**src/rtl/alu_seq.sv**
```systemverilog
// alu_seq: sequential ALU with single-cycle add/sub/logic/shift and
// iterative shift-add multiply and restoring divide.
//
// Ports:
//   clk   - rising-edge clock
//   rst   - asynchronous active-high reset
//   start - request strobe, accepted when the unit can take a new operation
//   s     - op select: 0 add, 1 sub, 2 and, 3 or, 4 xor, 5 shl, 6 mul, 7 div
//   a, b  - unsigned operands (WIDTH bits)
//   y     - registered 2*WIDTH result, held until the next completion
//   busy  - high while mul/div iterates
//   done  - one-cycle pulse with each new y
//   dbz   - divide-by-zero flag, updated with y
module alu_seq #(
  parameter int unsigned WIDTH = 4
) (
  input  logic               clk,
  input  logic               rst,
  input  logic               start,
  input  logic [2:0]         s,
  input  logic [WIDTH-1:0]   a,
  input  logic [WIDTH-1:0]   b,
  output logic [2*WIDTH-1:0] y,
  output logic               busy,
  output logic               done,
  output logic               dbz
);

  localparam int unsigned CntW = (WIDTH > 2) ? $clog2(WIDTH) : 1;

  typedef enum logic [1:0] {StIdle, StIter, StDone} state_e;

  state_e state_q, state_d;

  logic               go_q;      // an accepted operation launches this cycle
  logic [2:0]         op_q;
  logic [WIDTH-1:0]   a_q, b_q;
  logic [2*WIDTH-1:0] acc_q;
  logic [CntW-1:0]    cnt_q;
  logic [2*WIDTH-1:0] y_q;
  logic               dbz_q;

  logic               is_multi;
  logic               accept;
  logic               last_step;
  logic [2*WIDTH-1:0] single_res;
  logic [2*WIDTH-1:0] step_res;
  logic [WIDTH:0]     mul_sum;
  logic [WIDTH:0]     div_tmp;
  logic [WIDTH:0]     div_rem;
  logic               div_ge;
  logic [32:0]        b_ext;

  assign is_multi  = (op_q[2:1] == 2'b11);
  assign last_step = (cnt_q == CntW'(WIDTH - 1));
  // The launch cycle of a mul/div is treated like busy so the latched
  // operands cannot be overwritten before iteration starts.
  assign accept    = start && (state_q != StIter) && !(go_q && is_multi);
  assign b_ext     = 33'(b_q);

  // Single-cycle results from the latched operands.
  always_comb begin
    single_res = '0;
    unique case (op_q)
      3'd0: single_res = {{WIDTH{1'b0}}, a_q} + {{WIDTH{1'b0}}, b_q};
      3'd1: single_res = {{WIDTH{1'b0}}, a_q} - {{WIDTH{1'b0}}, b_q};
      3'd2: single_res = {{WIDTH{1'b0}}, a_q & b_q};
      3'd3: single_res = {{WIDTH{1'b0}}, a_q | b_q};
      3'd4: single_res = {{WIDTH{1'b0}}, a_q ^ b_q};
      3'd5: begin
        if (b_ext >= 33'(2 * WIDTH)) single_res = '0;
        else                         single_res = {{WIDTH{1'b0}}, a_q} << b_q;
      end
      default: single_res = '0;
    endcase
  end

  // One iteration step. acc_q holds {hi, multiplier} for mul and
  // {remainder, dividend/quotient} for div.
  always_comb begin
    mul_sum = {1'b0, acc_q[2*WIDTH-1:WIDTH]} + (acc_q[0] ? {1'b0, a_q} : '0);
    div_tmp = {acc_q[2*WIDTH-1:WIDTH], acc_q[WIDTH-1]};
    div_ge  = (div_tmp >= {1'b0, b_q});
    div_rem = div_ge ? (div_tmp - {1'b0, b_q}) : div_tmp;
    if (op_q[0]) step_res = {div_rem[WIDTH-1:0], acc_q[WIDTH-2:0], div_ge};
    else         step_res = {mul_sum, acc_q[WIDTH-1:1]};
  end

  // State register.
  always_ff @(posedge clk or posedge rst) begin
    if (rst) state_q <= StIdle;
    else     state_q <= state_d;
  end

  // Next-state logic.
  always_comb begin
    state_d = state_q;
    unique case (state_q)
      StIdle, StDone: begin
        if (go_q) state_d = is_multi ? StIter : StDone;
        else      state_d = StIdle;
      end
      StIter:  state_d = last_step ? StDone : StIter;
      default: state_d = StIdle;
    endcase
  end

  // Outputs.
  always_comb begin
    busy = (state_q == StIter);
    done = (state_q == StDone);
    y    = y_q;
    dbz  = dbz_q;
  end

  // Datapath registers.
  always_ff @(posedge clk or posedge rst) begin
    if (rst) begin
      go_q  <= 1'b0;
      op_q  <= '0;
      a_q   <= '0;
      b_q   <= '0;
      acc_q <= '0;
      cnt_q <= '0;
      y_q   <= '0;
      dbz_q <= 1'b0;
    end else begin
      go_q <= accept;
      if (accept) begin
        a_q  <= a;
        b_q  <= b;
        op_q <= s;
      end
      if (go_q) begin
        if (is_multi) begin
          acc_q <= op_q[0] ? {{WIDTH{1'b0}}, a_q} : {{WIDTH{1'b0}}, b_q};
          cnt_q <= '0;
        end else begin
          y_q   <= single_res;
          dbz_q <= 1'b0;
        end
      end else if (state_q == StIter) begin
        acc_q <= step_res;
        cnt_q <= cnt_q + 1'b1;
        if (last_step) begin
          y_q   <= step_res;
          dbz_q <= op_q[0] && (b_q == '0);
        end
      end
    end
  end

endmodule

```
**config.mk**
```make
export PLATFORM = asap7
export DESIGN_NAME = alu_seq
export DESIGN_NICKNAME = d
export VERILOG_FILES = /design/src/rtl/alu_seq.sv
export SDC_FILE = /design/constraint.sdc
export NUM_CORES = 1
export LEC_CHECK = 0
export ABC_AREA = 0
export BUFFER_PORTS_ARGS = -buffer_cell BUFx2_ASAP7_75t_R
export CORE_UTILIZATION = 56
export CORNER = TC
export CTS_CLUSTER_DIAMETER = 8
export DETAILED_ROUTE_END_ITERATION = 12
export GPL_ROUTABILITY_DRIVEN = 0
export PLACE_DENSITY_LB_ADDON = 0.08
export SLEW_MARGIN = 20
export SYNTH_ARGS = -nofsm -noshare
export SYNTH_HDL_FRONTEND = slang
export SYNTH_SLANG_ARGS = --single-unit
```
**constraint.sdc**
```tcl
# times in ps, capacitances in fF
create_clock -name clk -period 402 [get_ports clk]
set_clock_uncertainty 5 [all_clocks]
set_input_delay 60.3 -clock clk [delete_from_list [all_inputs] [get_ports clk]]
set_output_delay 60.3 -clock clk [all_outputs]
set_load 1 [all_outputs]
```
==> results.md, run 1 <==
* Worst reg2reg path endpoint: y[6]$_DFFE_PP0P_
* # DRC at 0
* Outcome: finished clean
* Largest net degree at the start of global routing at 26
* Row count at 31
* Critical Path Most Common Cell: OA21x2
* Post-layout util at 0.656
* Wl on M2 at around 340 um
* Setup repair after global routing missed its margin: false
* GRT Total Usage at 0.101
* Max Used Layer: M5
* P_sw at 443 uW
* Final wirelength at slightly above 900 um
* Post-DP HPWL at between 700 and 800 um
* Final-report hold violation count at 0
* Clock power share at 0.059
* Final period util at 0.897
* Switching portion of total power at 0.448
* Post-route ant nets at 0
* Vias after detailed routing at approximately 3,300
* Global-route wire length before repair at approximately 1.5 mm
* Worst slew margin at 0.336
* Net total in the final layout at approximately 410
* Crit-path slowest cell: DFFASRHQNx1
* Critical path cell sequence: OR3x1, OA21x2, OR2x2, MAJx2, FAx1, OA21x2, OA211x2, OA22x2
* Vias in the first global route at 2,941
* Worst VDD drop at 0.00382 V
* Slowest stage delay, CP at 93 ps
* GRT overflow at 0
* Final slew viol count at 0
* PD cells at roughly 21,000 nW/um2
* Setup violations, final at 0
* Top post-synthesis cells by count: DFFASRHQNx1 (33), INVx1 (33), OA21x2 (29)
* CTS Buffer Depth at 2
* DIE AREA at around 110 um2
* Top cell type by total area after synthesis: DFFASRHQNx1
* Num CTS Buffers at 5
* Largest cells by area after synthesis: DFFASRHQNx1 (30%), OA21x2 (7.0%), OA211x2 (4.7%)
* Worst Tran Pin Value at approximately 210 ps
* WL M4 at approximately 95 um
* Initial Util at 0.585
* Worst Path Required at 445 ps
* Fraction of registers with async set/reset at 1.00
* Seq/Total Area, Yosys at 0.296
* Worst setup path endpoint: y[6]$_DFFE_PP0P_
* Core area at between 70 and 80 um2
* Hold Crit Class: primary input to flip-flop
* Max_cap viols at 0
* CP startpoint: a_q[0]$_DFFE_PP0P_
* Crit end category: flip-flop
* Clk slew on worst S/H paths at 33 ps
* Synthesized instance count at 334
* Top-area cell type share of the netlist area at 0.296
* Yosys reg bits at 33
* Die Ht at roughly 11 um
* P_leak at 32.9 nW
* H-tree Lvls at 2
* Logic pwr share at 0.716
* Die width at ~11 um
* Reg2reg start: a_q[0]$_DFFE_PP0P_
* Share of layout cells above drive strength 1 at 0.414
* Drt via density at around 7.4
* Top_reg_cell synth: DFFASRHQNx1
* Synthesized cell area at 42.3 um2
* Startpoint Class: flip-flop
* CTS tree: done
* First-pass DRT Iterations at 4
* Internal power at around 550 uW
* Maximum clock rate at 2.77 GHz
* Worst-Skew Late Latency at 53 ps
* Fin crit period at 361 ps
* Endpoint arrival time on the critical path at between 400 and 500 ps
* Crit Path Class: flip-flop to flip-flop
* Flop2flop setup slack at approximately 41 ps
* Clock sinks at 33
* Worst-path fanout max at 8
* Wire per inst at about 2 um
* Diodes inserted at 0
* Synth warnings at 1
* I/O Pins at 25
* Syn-to-layout area delta at 12.1%
* Port Buf Inserts at 24
* Setup Buffers After CTS at 0
* Unique cell type count in the Yosys netlist at between 40 and 50
* Depth of the worst register-to-register path at 8
* Reg power frac at 0.226
* Setup TNS Final at 0 ps
* DR WL M3 at about 470 um
* Avg Cell Area, Syn at about 0.13 um2
* CTS root buf: BUFx2
* Count of cells resized by post-cts repair at 0
* DRT iter0 DRCs at 75
* CTS Hold Bufs at 0
## power by group through the flow
stage,registers [mW],clock network [mW],logic (mW)
6_report,0.223,0.0582,0.708
5_1_grt,0.227,0.0609,0.736
4_1_cts,0.223,0.0584,0.704
3_5_place_dp,0.227,0,0.703
3_3_place_gp,0.226,0,0.697
2_1_floorplan,0.206,0,0.640
## worst min path at each step
stage / start / end / slack, ps / depth (start not counted)
6_report: a[3] / a_q[3]$_DFFE_PP0P_ / 19 / 2
5_1_grt: a[3] / a_q[3]$_DFFE_PP0P_ / 19 / 2
4_1_cts: a[3] / a_q[3]$_DFFE_PP0P_ / 20 / 2
3_5_place_dp: dbz$_DFFE_PP0P_ / dbz$_DFFE_PP0P_ / 66 / 2
3_3_place_gp: dbz$_DFFE_PP0P_ / dbz$_DFFE_PP0P_ / 65 / 2
2_1_floorplan: state_q[0]$_DFF_PP0_ / state_q[0]$_DFF_PP0_ / 65 / 1
## worst max-delay path, delay by kind of cell (launching register included)
family                     cells  cell delay, ps
and+or+nand+nor                2              69
AOI/OAI and AO/OA              4             119
DFF                            1              93
adders and majority gates      2              69
## layout by cell type (no fill, tap or decap), types with 8 or more instances in the layout
cell type	n
OA21x2	29
NOR2x1	13
TIEHIx1	33
NAND2x1	20
BUFx2	30
DFFASRHQNx1	33
AND2x2	17
OR3x1	12
OA211x2	17
AO21x1	21
BUFx3	15
AO32x1	8
OR2x2	20
AND3x1	12
INVx1	33
AND4x1	10
## stage by stage
step / setup slack [ps] / hold WS, ps / instances / power (mW) / area [um2]
2_1_floorplan: 27.2 / 65.1 / 366 / 0.846 / 43.7
3_5_place_dp: 48.2 / 65.8 / 445 / 0.930 / 46.7
4_1_cts: 43.2 / 20.4 / 453 / 0.986 / 47.4
3_3_place_gp: 51.7 / 65.3 / 445 / 0.923 / 46.7
6_report: 41.3 / 19.0 / 453 / 0.990 / 47.4
5_1_grt: 34.1 / 19.1 / 453 / 1.02 / 47.4
## sequential cells by signal, summed over array words and instances (netlist names)
signal   flops
cnt_q        2
y            8
op_q         3
dbz          1
b_q          4
go_q         1
state_q      2
a_q          4
acc_q        8
## layer usage
layer,global-route usage,up-vias
M7,0,-
M6,0,0
M5,0.0158,0
M4,0.0263,15
M3,0.207,217
M2,0.240,1852
M1,-,1261
## area by class of cell
cell class	instances	area [um2]
multi-input cells	241	26.1
well taps	62	1.81
fillers	421	24.9
flip-flops and latches	33	12.5
clock buffers	7	0.612
inverters	37	1.78
tie cells	33	1.44
clock inverters	1	0.0729
repair buffers	39	3.06
## logic make-up (layout without fill, tap and decap cells)
family / Yosys count / count (layout) / synth area share
and+or+nand+nor: 116 / 116 / 0.252
DFF: 33 / 33 / 0.296
xor gates and xnor gates: 9 / 9 / 0.0341
other: 1 / 33 / 0.00103
AOI/OAI and AO/OA: 107 / 107 / 0.297
buffers and inverters: 59 / 84 / 0.0858
adders and majority gates: 9 / 9 / 0.0348
Power figures use the tool's default switching activity.
==> run 2, diff against run 1 <==
- CORE_UTILIZATION: 56 -> 40
- CTS_CLUSTER_DIAMETER: 8 -> 40
==> run 2 against run 1 <==
  * First-iteration DRC count increased by 87%
  * Flip-flop and latch count unchanged
  * Largest power group unchanged
  * Total power increased by 0.53%
  * Setup slack improved by 12 ps
==> results.md, run 2 (synthesized netlist as in run 1, its figures left out) <==
* Outcome: finished clean
* Setup Buffers After CTS at 0 (unchanged)
* # DRC at 0 (unchanged)
* Wire per inst at 2.15 um (+5.9%)
* Setup repair after global routing missed its margin: false
* Internal power at 546 uW (about the same)
* Worst Tran Pin Value at 106 ps (-106 ps)
* PD cells at 20,800 nW/um2 (-0.20%)
* Worst path bufs/invs at 0 (unchanged)
* Slowest stage delay, CP at 85 ps (-8 ps)
* Layout fillers at 586 (+39%)
* Dpl ws at 55.9 ps (+7.73 ps)
* CTS root buf: BUFx2
* Final period util at 0.867 (-0.0301)
* Setup violations, final at 0 (unchanged)
* Worst slew margin at 0.669 (+0.333)
* Startpoint Class: flip-flop
* DRT iter0 DRCs at 140 (+87%)
* Hold Crit Class: primary input to flip-flop
* DIE AREA at 151 um2 (+32%)
* Drt via density at 7.13 (-3.5%)
* CTS Hold Bufs at 0 (unchanged)
* GRT overflow at 0 (unchanged)
* Wl on M2 at 420 um (+22%)
* Crit end category: flip-flop
* Crit Path Class: flip-flop to flip-flop
* Final wirelength at 1.00 mm (+8.7%)
* Row count at 37 (+19%)
* Critical path depth at 8 (unchanged)
* Largest net degree at the start of global routing at 34 (+31%)
* Vias in the first global route at 2,957 (+0.54%)
* GRT Total Usage at 0.0814 (-0.0196)
* Die Ht at 12.3 um (+15%)
* Critical Path Most Common Cell: OA21x2
* Logic pwr share at 0.723 (+0.007)
* H-tree Lvls at 2 (unchanged)
* DR WL M3 at 486 um (+3.4%)
* Maximum clock rate at 2.87 GHz (+3.5%)
* Diodes inserted at 0 (unchanged)
* CTS tree: done
* Crit-path slowest cell: DFFASRHQNx1
* Hold path depth at 2 (unchanged)
* Fin worst setup slack at 53.4 ps (+12.1 ps)
* Setup TNS Final at 0 ps (unchanged)
* Initial Util at 0.415 (-0.170)
* Final slew viol count at 0 (unchanged)
* First-pass DRT Iterations at 4 (unchanged)
* Global-route wire length before repair at 1.56 mm (+6.6%)
* P_sw at 449 uW (+1.2%)
* Post-route ant nets at 0 (unchanged)
* Net total in the final layout at 408 (unchanged)
* I/O Pins at 25 (unchanged)
* Endpoint arrival time on the critical path at 394 ps (-10 ps)
* WL M4 at 79 um (-17%)
* Final-report hold violation count at 0 (unchanged)
* Syn-to-layout area delta at 12.9%
* Max Used Layer: M5
* Vias after detailed routing at 3,315 (-0.90%)
* Commonest cells after routing, fill and taps aside: INVx1 (33), DFFASRHQNx1 (33), TIEHIx1 (33)
* Delay-heaviest family, CP: compound AO/OA/AOI/OAI gates
* Worst-path fanout max at 6 (-2)
* Post-DP HPWL at 762 um (+6.4%)
* Depth of the worst register-to-register path at 8 (unchanged)
* Worst VDD drop at 0.00498 V (+30%)
* Die width at 12.3 um (+15%)
* Fin crit period at 349 ps (-12.1 ps)
* Reg power frac at 0.218 (-0.008)
* Critical path cell sequence: OR3x1, OA21x2, OR2x2, MAJx2, FAx1, OA21x2, OA211x2, OA22x2
* Port Buf Inserts at 24 (unchanged)
* CTS Buffer Depth at 2 (unchanged)
* Clock sinks at 33 (unchanged)
* P_leak at 32.9 nW (unchanged)
* Clk slew on worst S/H paths at 32 ps (-2 ps)
* Count of cells resized by post-cts repair at 0 (unchanged)
* Clock power share at 0.059 (about the same)
* Core area at 102 um2 (+41%)
* Worst-Skew Late Latency at 53 ps (about the same)
* Switching portion of total power at 0.451 (+0.00305)
* Max_cap viols at 0 (unchanged)
* Num CTS Buffers at 5 (unchanged)
* Worst Path Required at 447 ps (+2 ps)
* Share of layout cells above drive strength 1 at 0.414 (unchanged)
[run 2: cell counts in the layout (fill, tap and decap cells not counted)]
Identical to the previous run, type by type.
[run 2: power groups by stage]
stage	sequential, mW	clock (mW)	combinational, mW
after floorplan	0.206	0	0.640
after global placement	0.221	0	0.716
after global routing	0.221	0.0626	0.752
final	0.217	0.0589	0.719
after detailed placement	0.221	0	0.717
after CTS	0.218	0.0600	0.718
[run 2: area by class of cell]
| cell class | count | area (um2) | area share |
|---|---|---|---|
| Multi-Input combinational cell | 241 | 26.1 | 0.547 |
| Sequential cell | 33 | 12.5 | 0.262 |
| Timing Repair Buffer | 39 | 3.06 | 0.0641 |
| Tap cell | 74 | 2.16 | 0.0452 |
| Inverter | 37 | 1.78 | 0.0372 |
| Tie cell | 33 | 1.44 | 0.0302 |
| Clock buffer | 7 | 0.612 | 0.0128 |
| Clock inverter | 1 | 0.0729 | 0.00153 |
[run 2: worst paths after layout]
| path | start | to | slack, ps |
|---|---|---|---|
| worst max-delay path | a_q[0]$_DFFE_PP0P_ | y[6]$_DFFE_PP0P_ | 53 |
| worst min-delay path | a[3] | a_q[3]$_DFFE_PP0P_ | 20 |
| worst max register to register | a_q[0]$_DFFE_PP0P_ | y[6]$_DFFE_PP0P_ | 53 |
| worst min register to register | dbz$_DFFE_PP0P_ | dbz$_DFFE_PP0P_ | 64 |
| max in group asynchronous | rst | acc_q[6]$_DFFE_PP0P_ | 327 |
| min in group asynchronous | rst | b_q[3]$_DFFE_PP0P_ | 30 |
[run 2: per-stage QoR]
stage	hold WS, ps	total power [mW]	cell area (um2)	util	instances
6_report	20.1	0.995	47.8	0.468	465
5_1_grt	16.9	1.04	47.8	0.468	465
4_1_cts	18.6	0.996	47.8	0.468	465
3_5_place_dp	66.7	0.938	47.1	0.462	457
3_3_place_gp	65.8	0.937	47.1	0.462	457
2_1_floorplan	65.1	0.846	43.7	-	366
[run 2: per-layer routing]
metal  vias up  global-route usage
M4          17              0.0181
M1        1261                   -
M6           0                   0
M7           -                   0
M2        1859               0.204
M3         178               0.162
M5           0              0.0121
==> run 3, diff against run 2 <==
- clock period: 402 -> 420 ps (I/O delays scaled with it)
==> run 3 against run 2 <==
  * Design area fell by 0.92%
  * Worst hold slack better by 1.7 ps
  * Fmax fell by 3.3%
  * Cell count down 1.1%
  * Flip-flop and latch count is the same
  * Global-route usage about the same
  * Utilization fell by 0.43 points
  * Setup slack improved by 6.2 ps
  * Sequential power grew 2%
  * First-iteration DRC count is 21% lower
  * Largest cell class unchanged
  * Largest power group unchanged
==> results.md, run 3 (synthesized netlist as in run 1, its figures left out) <==
* Outcome: finished clean
* Drt via density at 7.26 (+1.9%)
* Worst-path fanout max at 8 (+2)
* GRT overflow at 0 (unchanged)
* Critical path depth at 8 (unchanged)
* Clock sinks at 33 (unchanged)
* Vias in the first global route at 3,035 (+2.6%)
* Endpoint arrival time on the critical path at 403 ps (+10 ps)
* Worst slew margin at 0.566 (-0.102)
* CTS Hold Bufs at 0 (unchanged)
* Wire per inst at 2.16 um (about the same)
* Fin worst setup slack at 59.6 ps (+6.23 ps)
* Worst-Skew Late Latency at 52 ps (about the same)
* Net total in the final layout at 403 (-1.2%)
* Diodes inserted at 0 (unchanged)
* CTS Buffer Depth at 2 (unchanged)
* Max_cap viols at 0 (unchanged)
* Hold WS at 21.9 ps (+1.74 ps)
* Worst VDD drop at 0.00468 V (-6.2%)
* Share of layout cells above drive strength 1 at 0.407 (-0.00759)
* Core area at 102 um2 (unchanged)
* Final wirelength at 992 um (-1.0%)
* Worst path bufs/invs at 0 (unchanged)
* DRT iter0 DRCs at 110 (-21%)
* Slowest stage delay, CP at 95 ps (+10 ps)
* Global-route wire length before repair at 1.56 mm (+0.19%)
* CTS root buf: BUFx2
* CP startpoint: acc_q[4]$_DFFE_PP0P_
* Vias after detailed routing at 3,341 (+0.78%)
* Total power at 940 uW (-5.5%)
* Final slew viol count at 0 (unchanged)
* Die width at 12.3 um (unchanged)
* Worst reg2reg path endpoint: y[6]$_DFFE_PP0P_
* Design area at 47.3 um2 (-0.92%)
* DIE AREA at 151 um2 (unchanged)
* Num CTS Buffers at 5 (unchanged)
* Worst setup path endpoint: y[6]$_DFFE_PP0P_
* Final-report hold violation count at 0 (unchanged)
* Crit Path Class: flip-flop to flip-flop
* Count of cells resized by post-cts repair at 0 (unchanged)
* Commonest cells after routing, fill and taps aside: INVx1 (33), DFFASRHQNx1 (33), TIEHIx1 (33)
* Clk slew on worst S/H paths at 34 ps (+2 ps)
* Largest net degree at the start of global routing at 34 (unchanged)
* Depth of the worst register-to-register path at 8 (unchanged)
* Post-route ant nets at 0 (unchanged)
* Delay-heaviest family, CP: compound AO/OA/AOI/OAI gates
* Hold path depth at 2 (unchanged)
* GRT Total Usage at 0.0815 (+0.0000848)
* Setup repair after global routing missed its margin: false
* PD cells at 19,900 nW/um2 (-4.6%)
* Crit end category: flip-flop
* Placed instance area at 46.6 um2 (-0.93%)
* Final period util at 0.858 (-0.00916)
* # DRC at 0 (unchanged)
* Reg2reg start: acc_q[4]$_DFFE_PP0P_
* Initial Util at 0.415 (unchanged)
* Post-DP HPWL at 755 um (-0.89%)
* Dpl ws at 65.2 ps (+9.23 ps)
* Flop2flop setup slack at 60 ps (+6 ps)
* H-tree Lvls at 2 (unchanged)
* P_leak at 32.3 nW (-1.8%)
* Maximum clock rate at 2.77 GHz (-3.3%)
* CTS tree: done
* Critical Path Most Common Cell: OA21x2
* Layout fillers at 581 (-0.85%)
* Fin crit period at 360 ps (+11.8 ps)
* Row count at 37 (unchanged)
* Die Ht at 12.3 um (unchanged)
* Syn-to-layout area delta at 11.9%
* Setup violations, final at 0 (unchanged)
* Worst Path Required at 463 ps (+16 ps)
* I/O Pins at 25 (unchanged)
* Startpoint Class: flip-flop
* Crit-path slowest cell: DFFASRHQNx1
* Hold Crit Class: primary input to flip-flop
* Setup TNS Final at 0 ps (unchanged)
* Port Buf Inserts at 24 (unchanged)
* First-pass DRT Iterations at 4 (unchanged)
* Critical path cell sequence: OA21x2, OA21x2, OR2x2, MAJx2, FAx1, OA21x2, OA211x2, OA22x2
* Worst Tran Pin Value at 139 ps (+32.8 ps)
* Setup Buffers After CTS at 0 (unchanged)
==> run 3: how the worst min path moves through the flow <==
stage / endpoint / slack, ps / from
after floorplan: state_q[0]$_DFF_PP0_ / 65 / state_q[0]$_DFF_PP0_
after global placement: dbz$_DFFE_PP0P_ / 65 / dbz$_DFFE_PP0P_
after detailed placement: dbz$_DFFE_PP0P_ / 67 / dbz$_DFFE_PP0P_
after CTS: a_q[3]$_DFFE_PP0P_ / 21 / a[3]
after global routing: a_q[3]$_DFFE_PP0P_ / 18 / a[3]
final: a_q[3]$_DFFE_PP0P_ / 22 / a[3]
==> run 3: per-stage QoR <==
step | std cells | util
floorplan | 366 | -
CTS | 460 | 0.464
finish | 460 | 0.464
detailed placement | 452 | 0.457
global route | 460 | 0.464
global placement | 452 | 0.457
==> run 3: power by group <==
part           switching, mW  internal (mW)
Combinational          0.327          0.335
Sequential            0.0646          0.157
Clock                 0.0322         0.0234
Total                  0.424          0.516
==> run 3: layer usage <==
metal  vias to the layer above  track usage  wire (um)
M2                        1888        0.200        414
M3                         189        0.165        482
M5                           0       0.0118         15
M7                           -            0          0
M4                          13       0.0181         79
M6                           0            0          0
M1                        1251            -          -
==> run 3: layout make-up <==
cell class / count / area [um2] / share of cell area
clock buffers: 7 / 0.612 / 0.0129
clock inverters: 1 / 0.0729 / 0.00154
inverters: 37 / 1.78 / 0.0376
multi-input cells: 241 / 26.1 / 0.552
flip-flops and latches: 33 / 12.5 / 0.264
well taps: 74 / 2.16 / 0.0456
tie cells: 33 / 1.44 / 0.0305
repair buffers: 34 / 2.62 / 0.0555
